**src/rtl/perf_traffic_gen.sv**
```systemverilog
// Credit-paced AXI-stream packet generator: per-class credit buckets, round-robin
// grant among eligible classes, header-stamped first beat followed by zero payload.
module perf_traffic_gen #(
    parameter int AXIS_DATA_WIDTH = 512,
    parameter int AXIS_KEEP_WIDTH = AXIS_DATA_WIDTH/8,
    parameter int NUM_CLASS       = 3,
    parameter int CREDIT_MAX      = 65535
) (
    input  logic                         clk,
    input  logic                         rst,
    input  logic                         enable,
    input  logic [NUM_CLASS*16-1:0]      cfg_pk_len,
    input  logic [NUM_CLASS*8-1:0]       cfg_rate,
    output logic [AXIS_DATA_WIDTH-1:0]   m_axis_tdata,
    output logic [AXIS_KEEP_WIDTH-1:0]   m_axis_tkeep,
    output logic                         m_axis_tvalid,
    output logic                         m_axis_tlast,
    input  logic                         m_axis_tready,
    output logic [4:0]                   m_flow_class,
    output logic [15:0]                  m_pk_len,
    output logic [31:0]                  tx_pk_count,
    output logic [47:0]                  tx_frame_count
);

    localparam int          KEEP_LOG   = $clog2(AXIS_KEEP_WIDTH);
    localparam logic [20:0] CREDIT_CAP = 21'(CREDIT_MAX);

    typedef enum logic {IDLE, SEND} state_t;

    state_t              state;
    state_t              state_next;

    logic [19:0]         credit       [NUM_CLASS];
    logic [19:0]         credit_next  [NUM_CLASS];
    logic [20:0]         credit_sum   [NUM_CLASS];
    logic [15:0]         class_len    [NUM_CLASS];
    logic [15:0]         class_frames [NUM_CLASS];
    logic [NUM_CLASS-1:0] eligible;

    logic                grant;
    logic [4:0]          grant_class;
    logic [4:0]          rr_pos;
    logic [4:0]          last_grant;

    logic [15:0]         cur_len;
    logic [15:0]         cur_frames;
    logic [4:0]          cur_class;
    logic [31:0]         cur_seq;
    logic [31:0]         seq;
    logic [15:0]         beat_idx;
    logic                beat_accept;
    logic                last_beat;

    // Frame count is ceil(len / KEEP): whole beats plus one if any residue bytes remain.
    always_comb begin
        for (int c = 0; c < NUM_CLASS; c++) begin
            class_len[c]    = cfg_pk_len[c*16 +: 16];
            class_frames[c] = (class_len[c] >> KEEP_LOG) + 16'(|class_len[c][KEEP_LOG-1:0]);
            eligible[c]     = (class_len[c] != 16'd0) && (credit[c] >= {class_frames[c], 4'b0000});
        end
    end

    // Round-robin search: offset i visits class (last_grant + 1 + i) mod NUM_CLASS.
    always_comb begin
        // NOTE: every combinational output gets a default first so no path leaves it unassigned (no latch).
        grant       = 1'b0;
        grant_class = 5'd0;
        rr_pos      = 5'd0;
        if (state == IDLE && enable) begin
            for (int i = 0; i < NUM_CLASS; i++) begin
                rr_pos = last_grant + 5'(1 + i);
                if (rr_pos >= 5'(NUM_CLASS))
                    rr_pos = rr_pos - 5'(NUM_CLASS);
                for (int c = 0; c < NUM_CLASS; c++) begin
                    if (!grant && eligible[c] && rr_pos == 5'(c)) begin
                        grant       = 1'b1;
                        grant_class = 5'(c);
                    end
                end
            end
        end
    end

    // A grant can never underflow: eligibility already guarantees credit >= cost.
    always_comb begin
        for (int c = 0; c < NUM_CLASS; c++) begin
            credit_sum[c] = {1'b0, credit[c]} + 21'(cfg_rate[c*8 +: 8]);
            if (grant && grant_class == 5'(c))
                credit_sum[c] = credit_sum[c] - {1'b0, class_frames[c], 4'b0000};
            credit_next[c] = (credit_sum[c] > CREDIT_CAP) ? CREDIT_CAP[19:0] : credit_sum[c][19:0];
        end
    end

    assign beat_accept = (state == SEND) && m_axis_tready;
    assign last_beat   = (beat_idx == cur_frames - 16'd1);

    always_ff @(posedge clk) begin
        if (rst)
            state <= IDLE;
        else
            // NOTE: clocked state uses non-blocking assignment so every flop samples pre-edge values.
            state <= state_next;
    end

    always_comb begin
        state_next = state;
        case (state)
            IDLE: if (grant) state_next = SEND;
            SEND: if (beat_accept && last_beat) state_next = IDLE;
            default: state_next = IDLE;
        endcase
    end

    always_ff @(posedge clk) begin
        if (rst) begin
            // NOTE: the credit array is a handful of flops, not a RAM, so it is reset like any register.
            for (int c = 0; c < NUM_CLASS; c++)
                credit[c] <= 20'd0;
        end else begin
            for (int c = 0; c < NUM_CLASS; c++)
                credit[c] <= credit_next[c];
        end
    end

    always_ff @(posedge clk) begin
        if (rst) begin
            last_grant     <= 5'(NUM_CLASS - 1);
            seq            <= 32'd0;
            cur_len        <= 16'd0;
            cur_frames     <= 16'd0;
            cur_class      <= 5'd0;
            cur_seq        <= 32'd0;
            beat_idx       <= 16'd0;
            tx_pk_count    <= 32'd0;
            tx_frame_count <= 48'd0;
        end else begin
            if (grant) begin
                last_grant <= grant_class;
                cur_class  <= grant_class;
                cur_len    <= class_len[grant_class[$clog2(NUM_CLASS+1)-1:0]];
                cur_frames <= class_frames[grant_class[$clog2(NUM_CLASS+1)-1:0]];
                cur_seq    <= seq;
                seq        <= seq + 32'd1;
                beat_idx   <= 16'd0;
            end
            if (beat_accept) begin
                tx_frame_count <= tx_frame_count + 48'd1;
                if (last_beat)
                    tx_pk_count <= tx_pk_count + 32'd1;
                else
                    beat_idx <= beat_idx + 16'd1;
            end
        end
    end

    // Outputs are decoded from latched packet state, so they hold steady through back-pressure.
    always_comb begin
        m_axis_tvalid = (state == SEND);
        m_axis_tlast  = (state == SEND) && last_beat;
        m_flow_class  = cur_class;
        m_pk_len      = cur_len;
        m_axis_tdata  = '0;
        m_axis_tkeep  = '0;
        if (state == SEND) begin
            if (beat_idx == 16'd0) begin
                m_axis_tdata[15:0]  = cur_len;
                m_axis_tdata[20:16] = cur_class;
                m_axis_tdata[63:32] = cur_seq;
            end
            m_axis_tkeep = '1;
            if (last_beat && cur_len[KEEP_LOG-1:0] != '0) begin
                for (int i = 0; i < AXIS_KEEP_WIDTH; i++)
                    m_axis_tkeep[i] = (i < int'(cur_len[KEEP_LOG-1:0]));
            end
        end
    end

endmodule

```
**config.mk**
```make
export PLATFORM = asap7
export DESIGN_NAME = perf_traffic_gen
export DESIGN_NICKNAME = d
export VERILOG_FILES = /design/src/rtl/perf_traffic_gen.sv
export SDC_FILE = /design/constraint.sdc
export NUM_CORES = 1
export LEC_CHECK = 0
export BUFFER_PORTS_ARGS = -buffer_cell BUFx2_ASAP7_75t_R
export CAP_MARGIN = 20
export CELL_PAD_IN_SITES_DETAIL_PLACEMENT = 1
export CELL_PAD_IN_SITES_GLOBAL_PLACEMENT = 1
export CORE_AREA = 1 1 33.4 33.6
export CORNER = BC
export CTS_BUF_LIST = BUFx2_ASAP7_75t_R BUFx4_ASAP7_75t_R BUFx8_ASAP7_75t_R
export CTS_CLUSTER_DIAMETER = 5
export CTS_CLUSTER_SIZE = 12
export DETAILED_ROUTE_END_ITERATION = 10
export DIE_AREA = 0 0 34.4 34.6
export PLACE_DENSITY_LB_ADDON = 0.1
export SYNTH_ARGS = -nofsm -noshare
export SYNTH_HDL_FRONTEND = slang
export SYNTH_SLANG_ARGS = --single-unit
export TNS_END_PERCENT = 1
```
**constraint.sdc**
```tcl
# times in ps, capacitances in fF
create_clock -name clk -period 570 [get_ports clk]
set_input_delay 0 -clock clk [delete_from_list [all_inputs] [get_ports clk]]
set_output_delay 0 -clock clk [all_outputs]
set_load 5 [all_outputs]
```
==> impl_metrics.tcl <==
set metrics [dict create \
    status "finished clean" \
    yosys.cell_types.count 44 \
    dieArea_um2 1190 \
    synth_top_area_share_pct 23.53 \
    worst_hold_path_type "in2reg" \
    ys_ff_latch 251 \
    final_hold_viol_count 0 \
    worst_slew_pin_slew_ps 234.0 \
    cts_buffers 58 \
    slew_violations 0 \
    fp.dieH_um 34.60 \
    crit_path_end_kind "register" \
    skew_ps 5.754 \
    start_util_pct 29.68 \
    drc 0 \
    ant_nets 0 \
    clkSinkCount 251 \
    drt_pass1_iterations 4 \
    rr_startpoint "credit[0][0]" \
    grt_usage_pct 8.609 \
    synth_area_um2 311.1 \
    hold_start "rst" \
    rr_worst_depth 24 \
    p_int_mw 1.579 \
    synth_top_flop_cell "DFFHQNx1" \
    setup_viol 0 \
    criticalPathCategory "reg2reg" \
    rsz0062_at_grt "no" \
    finalCritPeriodShare_pct 95.32 \
    p_leak_nw 215.4 \
    clk_pin_slew_ps 12 \
    die_width_um 34.40 \
    rr_endpoint "credit[0][6]" \
    finalSetupTns_ps 0 \
    rrSetupSlack_ps 27 \
    syn_avg_cell_area_um2 0.1131 \
    ys_seq_area_share_pct 23.53 \
    critPathArrivalTime_ps 603 \
    cts.path.max_buffers 3 \
    critPathLaunchType "register" \
    yosys.area.top_type "DFFHQNx1" \
    placed_cells 3241 \
    viasPerCell 6.745 \
    cts_tree "done" \
    syn_to_final_growth_pct 12.48 \
    p_sw_share_pct 36.00 \
    comb_power_share_pct 32.9 \
    yosys_warnings 2 \
    synth.area.top_cells "DFFHQNx1, BUFx2, XNOR2x2" \
    dp_hpwl_um 7082 \
    syn_inst 2750 \
    fin_cells 3538 \
    p_per_area_nw_per_um2 7053 \
    clkPwrFrac_pct 37.7 \
    cts_root_buf "BUFx8" \
    layout-drive-gt1-share_pct 40.10 \
    final_cell_mix "TIELOx1, BUFx2, INVx1, DFFHQNx1, XNOR2x2" \
    path_cells "INVx1 > NAND2x1 > FAx1 > INVx1 > FAx1 > INVx1 > FAx1 > OR2x2 > AO221x1 > NAND3x1 > AOI22x1 > XOR2x2 > INVx1 > FAx1 > INVx1 > MAJx2 > AO21x1 > AO32x1 > NAND2x2 > AND5x1 > AOI221x1 > OA211x2 > BUFx3 > AOI21x1" \
    drt_iter0_drc 333 \
    max_freq_mhz 1841 \
    ios 755 \
    htree_levels 2 \
    routed-via-count 23860 \
    port_buffers 289 \
    layout_commonest_cell "TIELOx1" \
    clk-insertion-delay-late_ps 71 \
    cpMostUsedCell "INVx1" \
    hold_depth 5 \
    core_um2 1048 \
    cp_slowest_cell "OA211x2" \
    fin_util_pct 33.39 \
    std_cell_rows 120 \
    holdPathEnd "credit[0][13]" \
    grt_max_degree 87 \
    grt_pass1_vias 23270 \
    critPathRequiredTime_ps 629 \
    drt-total-wl_um 8922 \
    slew-limit-headroom_pct 26.88 \
    async_flop_share_pct 0 \
    min_period_ps 543.3 \
    final_nets 3279 \
    globalplace.congestion 0.5592 \
    power_frac_seq_pct 29.4 \
    maxCapViolCount 0 \
    wl_per_cell_um 2.522 \
    ir_drop_mv 2.321 \
    path_max_fanout 15 \
    grt_pass1_wl_um 13070 \
    antenna_cells 0 \
    p_switching_mw 0.8885 \
    overflow 0 \
    slowest_delay_ps 50 \
]
==> logic make-up (layout without fill, tap and decap cells) <==
group	after synthesis	count (layout)	share of synthesized area, %
AOI/OAI and AO/OA	503	503	19.41
xor gates and xnor gates	222	222	11.45
adders and majority gates	43	43	2.095
buffers and inverters	862	873	17.67
DFF	251	251	23.53
other	1	477	0.01406
and+or+nand+nor	868	868	25.83
==> synth_stat cells, drive strengths merged, types with 59 or more instances <==
master    n
OR2      77
AND3    113
OR4      59
BUF     590
OR3     115
XNOR2   185
NOR2     96
DFFHQN  251
AOI21    87
OA21     76
AO21     84
INV     272
OA211   109
NAND2   175
AND2    135
==> worst max path at each step <==
stage | from | slack, ps | depth (start not counted) | to
final | credit[0][0] | 27 | 24 | credit[0][6]
after global routing | credit[0][0] | 4 | 24 | credit[0][8]
after CTS | credit[0][0] | 21 | 24 | credit[0][2]
after detailed placement | credit[0][0] | 37 | 23 | credit[0][3]
after global placement | credit[0][0] | 39 | 23 | credit[0][2]
after floorplan | credit[0][0] | 39 | 25 | credit[0][1]
==> sequential cells by signal, summed over array words and instances, names as in the netlist <==
name and cells:
m_flow_class 2, credit 60, tx_frame_count 48, last_grant 1
beat_idx 16, m_pk_len 16, cur_frames 11, tx_pk_count 32
cur_seq 32, m_axis_tvalid 1, seq 32
==> layout make-up <==
class / count / area [um2]
Clock buffer: 68 / 11.39
Clock inverter: 38 / 4.287
Fill cell: 6508 / 698.1
Inverter: 272 / 11.93
Multi-Input combinational cell: 1636 / 182.9
Sequential cell: 251 / 73.19
Tap cell: 301 / 8.777
Tie cell: 477 / 20.86
Timing Repair Buffer: 495 / 36.52
==> repair_timing <==
| action | in CTS | in global routing |
|---|---|---|
| hold endpoints to repair | 70 | 0 |
| setup endpoints to repair | 0 | 4 |
| resized for setup | 0 | 1 |
| hold buffers | 180 | 0 |
| setup buffers | 0 | 11 |
==> metal layers <==
metal | routed length, um | global-route usage (%) | share of wire [%] | vias up
M1 | - | - | - | 9176
M2 | 3626 | 19.58 | 41 | 12860
M3 | 4169 | 17.24 | 47 | 1280
M4 | 636 | 2.414 | 7.1 | 543
M5 | 489 | 2.744 | 5.5 | 2
M6 | 0 | 0 | 0 | 2
M7 | 0 | 0 | 0 | -
==> metrics by stage <==
| step | hold WS, ps | area, um2 | power (mW) | setup slack (ps) |
|---|---|---|---|---|
| global placement | 26.97 | 320.1 | 1.508 | 39.32 |
| global route | 3.863 | 349.9 | 2.555 | 4.201 |
| finish | 6.550 | 349.9 | 2.468 | 26.68 |
| CTS | 0.07562 | 348.9 | 2.484 | 21.40 |
| floorplan | 12.82 | 331.9 | 1.476 | 39.33 |
| detailed placement | 27.31 | 320.1 | 1.510 | 37.14 |
==> worst max-delay path: cells and delay by family (launching register included) <==
kind	cells	cell delay (ps)
simple gates	5	112
xor+xnor	1	29
fa+ha+maj	5	105
flops	1	40
buf+inv	6	84
compound gates	7	152
==> power groups by stage <==
| stage | sequential [mW] | combinational [mW] | clock [mW] |
|---|---|---|---|
| floorplan | 0.729 | 0.747 | 0 |
| global placement | 0.744 | 0.764 | 0 |
| detailed placement | 0.743 | 0.767 | 0 |
| CTS | 0.726 | 0.809 | 0.949 |
| global route | 0.727 | 0.847 | 0.981 |
| finish | 0.726 | 0.812 | 0.930 |
Power figures use the tool's default switching activity.
